--- src/rtl/fpu_result_collector.sv ---
// FPU result merge stage: fixed-priority arbitration of unit result streams into
// an in-order result FIFO, plus the sticky accrued-exception register.

module fpu_result_collector_arb_cell (
  input  logic valid,
  input  logic higher_valid,
  input  logic space,
  output logic gnt,
  output logic ready,
  output logic chain_valid
);
  assign gnt         = valid & ~higher_valid;
  assign ready       = space & gnt;
  assign chain_valid = valid | higher_valid;
endmodule

module fpu_result_collector #(
  parameter int N_UNITS = 4,
  parameter int DEPTH   = 2
) (
  input  logic                 clk,
  input  logic                 reset,
  input  logic [N_UNITS-1:0]   unit_valid,
  output logic [N_UNITS-1:0]   unit_ready,
  input  logic [32*N_UNITS-1:0] unit_float,
  input  logic [5*N_UNITS-1:0] unit_flags,
  output logic                 valid_out,
  input  logic                 ready_in,
  output logic [31:0]          float_out,
  output logic [4:0]           flags_out,
  input  logic                 fflags_clr,
  output logic [4:0]           fflags
);
  localparam int RW = 37;
  localparam int PW = $clog2(DEPTH);
  localparam int CW = $clog2(DEPTH + 1);
  localparam logic [CW-1:0] DEPTH_C = CW'(DEPTH);

  logic [N_UNITS:0]            higher;
  logic [N_UNITS-1:0]          gnt;
  logic [N_UNITS-1:0][RW-1:0]  masked;
  logic [RW-1:0]               wr_data;
  logic [RW-1:0]               mem [DEPTH];
  logic [RW-1:0]               head;
  logic [PW-1:0]               rd_ptr, wr_ptr;
  logic [CW-1:0]               count;
  logic                        pop, push, space;

  assign valid_out = (count != '0);
  assign pop       = valid_out & ready_in;
  assign space     = (count < DEPTH_C) | pop;
  // higher[N_UNITS] is "any unit valid", so a push is simply any valid with room.
  assign push      = higher[N_UNITS] & space;
  assign higher[0] = 1'b0;

  genvar i;
  generate
    for (i = 0; i < N_UNITS; i++) begin : g_unit
      fpu_result_collector_arb_cell u_cell (
        .valid        (unit_valid[i]),
        .higher_valid (higher[i]),
        .space        (space),
        .gnt          (gnt[i]),
        .ready        (unit_ready[i]),
        .chain_valid  (higher[i+1])
      );
      // AND-masking keeps non-granted unit data out of the write path entirely.
      assign masked[i] = {unit_float[32*i +: 32], unit_flags[5*i +: 5]} & {RW{gnt[i]}};
    end
  endgenerate

  always_comb begin
    wr_data = '0;
    for (int k = 0; k < N_UNITS; k++) wr_data = wr_data | masked[k];
  end

  always_ff @(posedge clk) begin
    if (push) mem[wr_ptr] <= wr_data;
  end

  assign head      = mem[rd_ptr];
  assign float_out = valid_out ? head[RW-1:5] : 32'h0;
  assign flags_out = valid_out ? head[4:0]    : 5'h0;

  always_ff @(posedge clk or posedge reset) begin
    if (reset) begin
      rd_ptr <= '0;
      wr_ptr <= '0;
      count  <= '0;
      fflags <= 5'h0;
    end else begin
      if (push) wr_ptr <= wr_ptr + PW'(1);
      if (pop)  rd_ptr <= rd_ptr + PW'(1);
      case ({push, pop})
        2'b10:   count <= count + CW'(1);
        2'b01:   count <= count - CW'(1);
        default: count <= count;
      endcase
      fflags <= (fflags_clr ? 5'h0 : fflags) | (pop ? flags_out : 5'h0);
    end
  end
endmodule

--- config.mk ---
export PLATFORM = ihp-sg13g2
export DESIGN_NAME = fpu_result_collector
export DESIGN_NICKNAME = d
export VERILOG_FILES = /design/src/rtl/fpu_result_collector.sv
export SDC_FILE = /design/constraint.sdc
export NUM_CORES = 1
export LEC_CHECK = 0
export ABC_CLOCK_PERIOD_IN_PS = 2000
export BUFFER_PORTS_ARGS = -buffer_cell sg13g2_buf_1
export CORE_MARGIN = 20
export CORE_UTILIZATION = 54
export CTS_CLUSTER_SIZE = 5
export DETAILED_ROUTE_END_ITERATION = 12
export GPL_TIMING_DRIVEN = 1
export HOLD_SLACK_MARGIN = 0.08
export PLACE_DENSITY_LB_ADDON = 0.05
export RECOVER_POWER = 100
export SYNTH_ARGS = -nofsm -noshare
export SYNTH_HDL_FRONTEND = slang
export SYNTH_HIERARCHICAL = 1
export SYNTH_SLANG_ARGS = --single-unit
--- constraint.sdc ---
create_clock -name clk -period 2 [get_ports clk]
set_input_delay 0.1 -clock clk [delete_from_list [all_inputs] [get_ports clk]]
set_output_delay 0.1 -clock clk [all_outputs]
set_load 0.05 [all_outputs]
==> flow_summary.json, run 1 <==
{
  "drt_iter0_markers": 312,
  "power_report.internal_total_mw": 4.130,
  "synthesis.area_per_instance_um2": 18.33,
  "totalPowerFinal_mw": 5.775,
  "accumulated_negative_setup_slack_ps": 0,
  "switching_share_of_power_pct": 28.47,
  "antenna_found_initial": 0,
  "grt_pass1_wl_um": 34930,
  "placementRows": 32,
  "critical-path-slowest-cell": "sg13g2_dlygate4sd3_1",
  "type_of_the_setup_path_with_the_least_slack": "in2reg",
  "multi_input_area_um2": 3769,
  "drv_fanout": 1,
  "crit_required_ps": 2220,
  "worst_setup_path_start_kind": "input port",
  "tap-cell-count": 0,
  "postCtsResizedCells": 0,
  "total_global_routing_track_utilization_pct": 11.61,
  "postSynthRegisterBits": 83,
  "cap_violations": 0,
  "power_density_nw_per_um2": 475.3,
  "synth_largest_area_cell": "sg13g2_dfrbpq_1",
  "critPathMaxStageDelay_ps": 410,
  "grt_start_max_net_pins": 17,
  "detail_route.vias_per_cell": 5.519,
  "antenna-diode-count": 0,
  "synth.distinct_cells": 25,
  "layout_worst_path_cycle_share_pct": 93.19,
  "routedWlPerCell_um": 26.53,
  "yosysWarningCount": 7,
  "run_status": "complete, but fails checks",
  "yosysMostFrequentCell": "sg13g2_dfrbpq_1",
  "cts_htree_levels": 4,
  "ys.flop_type": "sg13g2_dfrbpq_1",
  "die_y_um": 165.0,
  "drt_drc_violations_left": 0,
  "max_slew.worst_pin.slew_ps": 354.5,
  "coreArea_um2": 15100,
  "io_buf_count": 202,
  "power.share.sequential_pct": 50.2,
  "synth_area_um2": 8433,
  "floorplan.die.width_um": 165.0,
  "initial_core_util_pct": 55.87,
  "ir_worst_vdd_mv": 9.834,
  "synth_commonest_cells": "sg13g2_dfrbpq_1, sg13g2_nand2_1, sg13g2_a22oi_1",
  "clock_tree.root_cell": "sg13g2_buf_4",
  "post_route_cells_drive_above_1_share_pct": 3.784,
  "grt_setup_unrepaired": "no",
  "power_frac_clock_pct": 18.6,
  "fraction_of_post_synthesis_cell_area_in_the_top_cell_type_by_area_pct": 48.23,
  "slew_headroom_pct": 85.86,
  "wl_um": 23130,
  "slew_viol_final": 0,
  "clock_sink_count": 83,
  "critPathMostFrequentCell": "sg13g2_or2_2",
  "pin_count": 203,
  "total_leakage_power_nw": 279.9,
  "detailedPlacementHpwl_um": 16950,
  "clock_latency_at_the_later_pin_of_the_worst_skew_pair_ps": 340,
  "finClkSkew_ps": 3.586,
  "yosys-top-cells-area": "sg13g2_dfrbpq_1, sg13g2_mux2_1, sg13g2_a22oi_1, sg13g2_nand2_1, sg13g2_a21oi_1",
  "postRouteAntennaNets": 0,
  "fmaxAchievable_mhz": 536.5,
  "synth-seq-area-share_pct": 48.23,
  "net-switching-power_mw": 1.644,
  "clock_tree_from_tritoncts": "done",
  "min_period_ps": 1864,
  "synthesis.instances": 460,
  "grt_pass1_vias": 4833,
  "violations_in_the_final_reports": "fanout limit",
  "hold_violations": 0,
  "clock_buffer_depth": 2,
  "timing.critical_path.cells": "buf_1 > or2_2 > or2_2 > or2_2 > nor2b_2 > buf_8 > buf_1 > a22oi_1 > dlygate4sd3_1 > nand2_1 > dlygate4sd3_1 > mux2_1",
  "finalWeightedCongestion": 0.6460,
  "cts-buffers-inserted": 17,
  "fillers": 597,
  "comb_power_share_pct": 31.3,
  "detailedRoute.firstPassIterationCount": 4,
  "route.vias.total": 4813,
  "grt-ovfl-total": 0,
  "finalWorstSetupSlack_ps": 136.1,
  "critical_path_peak_fanout": 8,
  "setup.worst_path.end_class": "register",
  "clk_transition_reported_paths_ps": 30,
  "fin_nets": 1017,
  "design.die.area_um2": 27220,
  "dp_slack_ps": 471.3,
  "seq_area_um2": 4066,
  "area_growth_pct": 44.06,
  "setup_viol": 0,
  "worstHoldPathType": "in2reg",
  "worst-endpoint-arrival_ps": 2080
}
metrics by stage:
stage               hold WS [ps]  util, %  area [um^2]  instances
detailed placement         309.9    68.55        10350        759
CTS                        80.55    80.59        12170        872
floorplan                  222.6        -         8970        534
global route               80.40    80.48        12150        872
global placement           304.7    68.55        10350        759
finish                     94.39    80.48        12150        872
state kept, by name (all words and copies together), names as in the netlist:
signal,count
count,2
rd_ptr,1
wr_ptr,1
mem,74
fflags,5
critical path, delay by kind of cell:
kind | cells | cell delay (ps)
AOI/OAI and AO/OA | 1 | 100
muxes | 1 | 90
and+or+nand+nor | 5 | 640
buffers and inverters | 5 | 1150
cell type report:
type	instances	share of cell area, %
clock inverter	13	0.5824
tie	76	4.540
sequential	83	33.47
inverter	5	0.2240
clock buffer	17	3.226
multi-input combinational	333	31.02
timing repair buffer	345	26.94
power by group through the flow:
| stage | Clock (mW) | Combinational [mW] | Sequential [mW] |
|---|---|---|---|
| after floorplan | 0 | 1.30 | 2.92 |
| after global placement | 0 | 1.67 | 2.91 |
| after detailed placement | 0 | 1.69 | 2.92 |
| after CTS | 1.09 | 1.80 | 2.90 |
| after global routing | 1.15 | 1.93 | 2.93 |
| final | 1.07 | 1.81 | 2.90 |
cells by family (layout without fill, tap and decap cells):
family                 after synthesis  after routing  share of synthesized area [%]
flip-flops                          83             83                          48.23
AND/OR/NAND/NOR                    136            136                          13.43
AO/OA/AOI/OAI                      120            120                          14.69
XOR/XNOR                             1              1                         0.1722
buffers and inverters               42            380                          6.801
other                                2             76                         0.1722
multiplexers                        76             76                          16.51
metal layers:
layer / wire length (um) / track usage [%]
Metal2: 11940 / 30.26
Metal5: 0 / 0
Metal4: 1085 / 0.2026
Metal3: 10110 / 17.44
path summary, 6_finish.rpt:
path                                      from    endpoint  slack, ps  cells past startpoint
worst min-delay path            unit_float[24]  mem[0][29]         90                      4
worst max register to register        count[1]  mem[0][17]        510                      5
min in group asynchronous                reset      rd_ptr        420                      3
worst min register to register      mem[1][35]  mem[1][35]        320                      1
worst max-delay path             unit_valid[0]  mem[0][26]        140                     12
max in group asynchronous                reset   fflags[4]       1380                      4
repair_timing:
| action | CTS | global route |
|---|---|---|
| setup buffers | 0 | 0 |
| endpoints found under the hold margin | 56 | 0 |
| hold buffers | 83 | 0 |
cells in the final DEF, fill, tap and decap left out, drive strengths merged:
cell and count:
tielo 2, dlygate4sd3 83, and3 1, nor2 1
a22oi 74, nor2b 12, inv 18, tiehi 74
buf 279, a21o 5, o21ai 3, and2 4
dfrbpq 83, nand2 75, nor3 1, xnor2 1
or2 4, a21oi 38, nand2b 38, mux2 76
Note: power is estimated with default switching activity, not from simulation.
==> run 2: changes to the inputs <==
- CORE_MARGIN: 20 -> 24
==> flow_summary.json, run 2 (synthesized netlist as in run 1, its figures left out) <==
{
  "run_status": "complete, but fails checks",
  "violations_in_the_final_reports": "fanout limit",
  "max_slew.worst_pin.slew_ps": 355.0,
  "clock_tree.root_cell": "sg13g2_buf_4",
  "drv_fanout": 1,
  "detail_route.vias_per_cell": 5.416,
  "postRouteAntennaNets": 0,
  "cts-buffers-inserted": 17,
  "final_core_util_pct": 79.34,
  "fin_nets": 1004,
  "finClkSkew_ps": 7.737,
  "design.die.area_um2": 29920,
  "clock_buffer_depth": 2,
  "accumulated_negative_setup_slack_ps": 0,
  "dp_slack_ps": 543.5,
  "pin_count": 203,
  "finalWorstSetupSlack_ps": 206.4,
  "critical_path_peak_fanout": 8,
  "power_density_nw_per_um2": 481.8,
  "tap-cell-count": 0,
  "layout_commonest_cell": "sg13g2_buf_1",
  "detailedRoute.firstPassIterationCount": 4,
  "power_report.internal_total_mw": 4.118,
  "clock_sink_count": 83,
  "area_growth_pct": 42.02,
  "crit_required_ps": 2210,
  "total_leakage_power_nw": 284.1,
  "worst-endpoint-arrival_ps": 2010,
  "switching_share_of_power_pct": 28.63,
  "cap_violations": 0,
  "largest_register": "mem",
  "antenna-diode-count": 0,
  "finalWeightedCongestion": 0.6401,
  "grt-ovfl-total": 0,
  "hold_violations": 0,
  "multi_input_area_um2": 3769,
  "cts_hold_buf": 73,
  "timing.critical_path.cells": "buf_1 > or2_2 > or2_2 > or2_2 > nor2b_2 > buf_1 > a22oi_1 > dlygate4sd3_1 > nand2_1 > dlygate4sd3_1 > mux2_1",
  "clock_latency_at_the_later_pin_of_the_worst_skew_pair_ps": 340,
  "largest_reg_flops": 74,
  "grt_start_max_net_pins": 17,
  "layout_common_cells": "sg13g2_buf_1, sg13g2_dfrbpq_1, sg13g2_dlygate4sd3_1",
  "slew_viol_final": 0,
  "placementRows": 32,
  "critical-path-slowest-cell": "sg13g2_dlygate4sd3_1",
  "coreArea_um2": 15100,
  "layout_worst_path_cycle_share_pct": 89.68,
  "r2r_cells": 5,
  "setup.worst_path.end_class": "register",
  "fmaxAchievable_mhz": 557.5,
  "critPathMostFrequentCell": "sg13g2_or2_2",
  "total_global_routing_track_utilization_pct": 10.35,
  "postCtsResizedCells": 0,
  "min_period_ps": 1794,
  "grt_pass1_vias": 4917,
  "antenna_found_initial": 0,
  "fillers": 615,
  "clock_tree_from_tritoncts": "done",
  "net-switching-power_mw": 1.652,
  "worstHoldPathType": "in2reg",
  "detailedPlacementHpwl_um": 18360,
  "min_path_cells": 4,
  "floorplan.die.width_um": 173.0,
  "power_frac_clock_pct": 18.6,
  "worst_setup_path_start_kind": "input port",
  "ir_worst_vdd_mv": 9.024,
  "power.share.sequential_pct": 50.1,
  "routedWlPerCell_um": 27.51,
  "comb_power_share_pct": 31.3,
  "clk_transition_reported_paths_ps": 30,
  "seq_area_um2": 4066,
  "cts_htree_levels": 4,
  "drt_iter0_markers": 372,
  "reg_top3": "mem (74), fflags (5), count (2)",
  "io_buf_count": 202,
  "cts_setup_buffers": 0,
  "slew_headroom_pct": 85.84,
  "setup_viol": 0,
  "type_of_the_setup_path_with_the_least_slack": "in2reg",
  "post_route_cells_drive_above_1_share_pct": 3.842,
  "die_y_um": 173.0,
  "wl_um": 23630,
  "grt_pass1_wl_um": 35270,
  "initial_core_util_pct": 55.87,
  "grt_setup_unrepaired": "no",
  "drt_drc_violations_left": 0,
  "route.vias.total": 4652,
  "critPathMaxStageDelay_ps": 410
}
[run 2: path summary, 6_finish.rpt]
path | to | slack, ps | startpoint
worst max-delay path | mem[0][19] | 210 | unit_valid[0]
worst min-delay path | mem[1][7] | 90 | unit_float[2]
worst max register to register | mem[0][23] | 580 | count[1]
worst min register to register | wr_ptr | 310 | wr_ptr
max in group asynchronous | fflags[3] | 1350 | reset
min in group asynchronous | wr_ptr | 440 | reset
[run 2: final cells by class]
type	instances	share of cell area [%]
Clock buffer	17	3.272
Clock inverter	13	0.5908
Inverter	5	0.2272
Multi-Input combinational cell	333	31.46
Sequential cell	83	33.95
Tie cell	76	4.605
Timing Repair Buffer	332	25.89
[run 2: per-stage QoR]
| step | area [um^2] | power [mW] | hold slack (ps) | std cells |
|---|---|---|---|---|
| floorplan | 8970 | 4.218 | 222.6 | 534 |
| global placement | 10290 | 4.596 | 301.6 | 753 |
| detailed placement | 10290 | 4.634 | 311.1 | 753 |
| CTS | 11950 | 5.799 | 80.93 | 856 |
| global route | 11980 | 6.014 | 83.02 | 859 |
| finish | 11980 | 5.771 | 91.77 | 859 |
[run 2: power groups by stage]
stage / combinational, mW / sequential, mW / clock (mW)
2_1_floorplan: 1.30 / 2.92 / 0
3_3_place_gp: 1.69 / 2.91 / 0
3_5_place_dp: 1.71 / 2.92 / 0
4_1_cts: 1.81 / 2.90 / 1.09
5_1_grt: 1.94 / 2.93 / 1.15
6_report: 1.80 / 2.89 / 1.07
[run 2: worst max-delay path: cells and delay by family]
kind / cells / cell delay [ps]
AOI/OAI and AO/OA: 1 / 110
and+or+nand+nor: 5 / 620
buffers and inverters: 4 / 1080
muxes: 1 / 100
[run 2: routing by layer]
layer,GRT usage (%),vias to the layer above,routed length (um)
Metal1,-,2408,-
Metal2,25.63,2094,12040
Metal3,16.48,150,10580
Metal4,0.2912,0,1008
Metal5,0,-,0
==> run 3: changes to the inputs <==
- ABC_AREA: default -> 1
- CORE_UTILIZATION: 54 -> 55
==> flow_summary.json, run 3 <==
{
  "floorplan.die.width_um": 179.3,
  "largest_register": "mem",
  "crit_path_start": "count[0]",
  "layout_worst_path_cycle_share_pct": 87.72,
  "synth_largest_area_cell": "sg13g2_dfrbpq_1",
  "area_growth_pct": 33.97,
  "postCtsResizedCells": 0,
  "timing.hold.worst.start": "unit_float[91]",
  "synthesis.area_per_instance_um2": 13.22,
  "yosys-top-cells-area": "sg13g2_dfrbpq_1, sg13g2_nand2_1, sg13g2_nand4_1, sg13g2_o21ai_1, sg13g2_buf_16",
  "worstHoldPathType": "in2reg",
  "ir_worst_vdd_mv": 14.89,
  "finClkSkew_ps": 6.432,
  "detailedRoute.firstPassIterationCount": 4,
  "fmaxAchievable_mhz": 570.0,
  "initial_core_util_pct": 56.27,
  "total_leakage_power_nw": 331.9,
  "antenna-diode-count": 0,
  "final_core_util_pct": 75.38,
  "route.vias.total": 5828,
  "synth_area_um2": 9477,
  "detail_route.vias_per_cell": 5.265,
  "synth.distinct_cells": 24,
  "setup_viol": 0,
  "grt_pass1_wl_um": 40040,
  "grt_setup_unrepaired": "no",
  "yosysMostFrequentCell": "sg13g2_nand2_1",
  "postSynthRegisterBits": 83,
  "post_route_cells_drive_above_1_share_pct": 3.162,
  "coreArea_um2": 16840,
  "fin_nets": 1252,
  "setup.worst_path.end_class": "primary output",
  "placementRows": 34,
  "ys.flop_type": "sg13g2_dfrbpq_1",
  "tap-cell-count": 0,
  "clock_tree_from_tritoncts": "done",
  "drt_iter0_markers": 353,
  "pin_count": 203,
  "power_density_nw_per_um2": 582.3,
  "design.die.area_um2": 32140,
  "cap_violations": 0,
  "worst_setup_path_start_kind": "register",
  "clock_sink_count": 83,
  "drv_fanout": 1,
  "clk_transition_reported_paths_ps": 40,
  "fraction_of_post_synthesis_cell_area_in_the_top_cell_type_by_area_pct": 42.91,
  "layout_commonest_cell": "sg13g2_nand2_1",
  "crit_required_ps": 1900,
  "synth-seq-area-share_pct": 42.91,
  "die_y_um": 179.3,
  "detailedPlacementHpwl_um": 20820,
  "total_global_routing_track_utilization_pct": 11.07,
  "antenna_found_initial": 0,
  "run_status": "complete, but fails checks",
  "layout_common_cells": "sg13g2_nand2_1, sg13g2_buf_1, sg13g2_dfrbpq_1",
  "largest_reg_flops": 74,
  "critical_path_peak_fanout": 8,
  "slew_viol_final": 0,
  "grt_start_max_net_pins": 17,
  "synthesis.instances": 717,
  "cts_setup_buffers": 0,
  "postRouteAntennaNets": 0,
  "clock_buffer_depth": 2,
  "min_period_ps": 1754,
  "reg_top3": "mem (74), fflags (5), count (2)",
  "cts_htree_levels": 4,
  "synth_commonest_cells": "sg13g2_nand2_1, sg13g2_dfrbpq_1, sg13g2_inv_1",
  "violations_in_the_final_reports": "fanout limit",
  "wl_um": 26380,
  "routedWlPerCell_um": 23.83,
  "type_of_the_setup_path_with_the_least_slack": "reg2out",
  "io_buf_count": 202,
  "clock_tree.root_cell": "sg13g2_buf_4",
  "hold_violations": 0,
  "accumulated_negative_setup_slack_ps": 0,
  "clock_latency_at_the_later_pin_of_the_worst_skew_pair_ps": 330,
  "reg2reg_from": "count[1]",
  "totalPowerFinal_mw": 7.393,
  "slew_headroom_pct": 86.76,
  "max_slew.worst_pin.slew_ps": 332.1,
  "grt-ovfl-total": 0,
  "grt_pass1_vias": 5783,
  "worst-endpoint-arrival_ps": 1650,
  "cts-buffers-inserted": 17,
  "finalWeightedCongestion": 0.5926,
  "yosysWarningCount": 7,
  "drt_drc_violations_left": 0
}
run 3: cell types whose count changed after synthesis, moves of 34 or more:
| cell | previous run | this run |
|---|---|---|
| sg13g2_a22oi_1 | 74 | 1 |
| sg13g2_nand4_1 | 0 | 42 |
| sg13g2_nand2_1 | 75 | 373 |
| sg13g2_o21ai_1 | 3 | 37 |
| sg13g2_mux2_1 | 69 | 0 |
| sg13g2_inv_1 | 4 | 51 |
run 3: area by class of cell:
class | instances | area (um^2)
clock buffers | 17 | 391.9
tie cells | 75 | 544.3
inverters | 59 | 355.6
repair buffers | 331 | 3030
flip-flops and latches | 83 | 4066
fillers | 814 | 4146
multi-input cells | 529 | 4237
clock inverters | 13 | 70.76
run 3: worst max-delay path: stages, from the launching register on:
cell	delay, ps
sg13g2_dfrbpq_1	230
sg13g2_inv_1	70
sg13g2_nand2_1	150
sg13g2_buf_1	230
sg13g2_buf_1	220
sg13g2_o21ai_1	80
sg13g2_a21oi_1	110
sg13g2_buf_1	230
run 3: kinds of logic (layout without fill, tap and decap cells):
family                 after synthesis  in the layout  synth area share, %
AND/OR/NAND/NOR                    456            456                37.93
buffers and inverters              103            420                11.89
flip-flops                          83             83                42.91
AO/OA/AOI/OAI                       71             71                6.816
other                                2             75               0.1532
XOR/XNOR                             2              2               0.3063
run 3: final timing paths:
kind	end	slack (ps)	cells past startpoint
setup / recovery	float_out[31]	250	7
hold / removal	mem[0][32]	80	5
setup reg to reg	mem[0][16]	370	8
hold reg to reg	fflags[0]	290	2
max in group asynchronous	rd_ptr	1350	4
min in group asynchronous	fflags[2]	380	3
run 3: what timing repair did:
action,in CTS,in global routing
endpoints found under the hold margin,51,0
setup endpoints to repair,0,0
hold buffers,69,0
run 3: metal layers:
layer | wire length (um) | vias to the layer above | track usage, % | share of wire [%]
Metal2 | 14390 | 2598 | 30.17 | 55
Metal3 | 10630 | 235 | 15.61 | 40
Metal5 | 0 | - | 0 | 0
Metal4 | 1353 | 0 | 0.2563 | 5.1
Metal1 | - | 2995 | - | -
run 3: report_power, final:
| part | total [mW] | internal [mW] | switching (mW) |
|---|---|---|---|
| logic | 2.87 | 0.837 | 2.04 |
| registers | 3.43 | 3.19 | 0.247 |
| clock network | 1.08 | 0.622 | 0.463 |
run 3: stage by stage:
stage / std cells / hold slack, ps / instance area, um^2 / setup WS [ps]
finish: 1107 / 83.14 / 12700 / 245.5
global route: 1107 / 80.35 / 12700 / 93.76
CTS: 1107 / 80.78 / 12750 / 214.3
detailed placement: 1008 / 283.9 / 11160 / 403.6
global placement: 1008 / 277.9 / 11160 / 471.6
floorplan: 790 / 181.8 / 10010 / 886.3
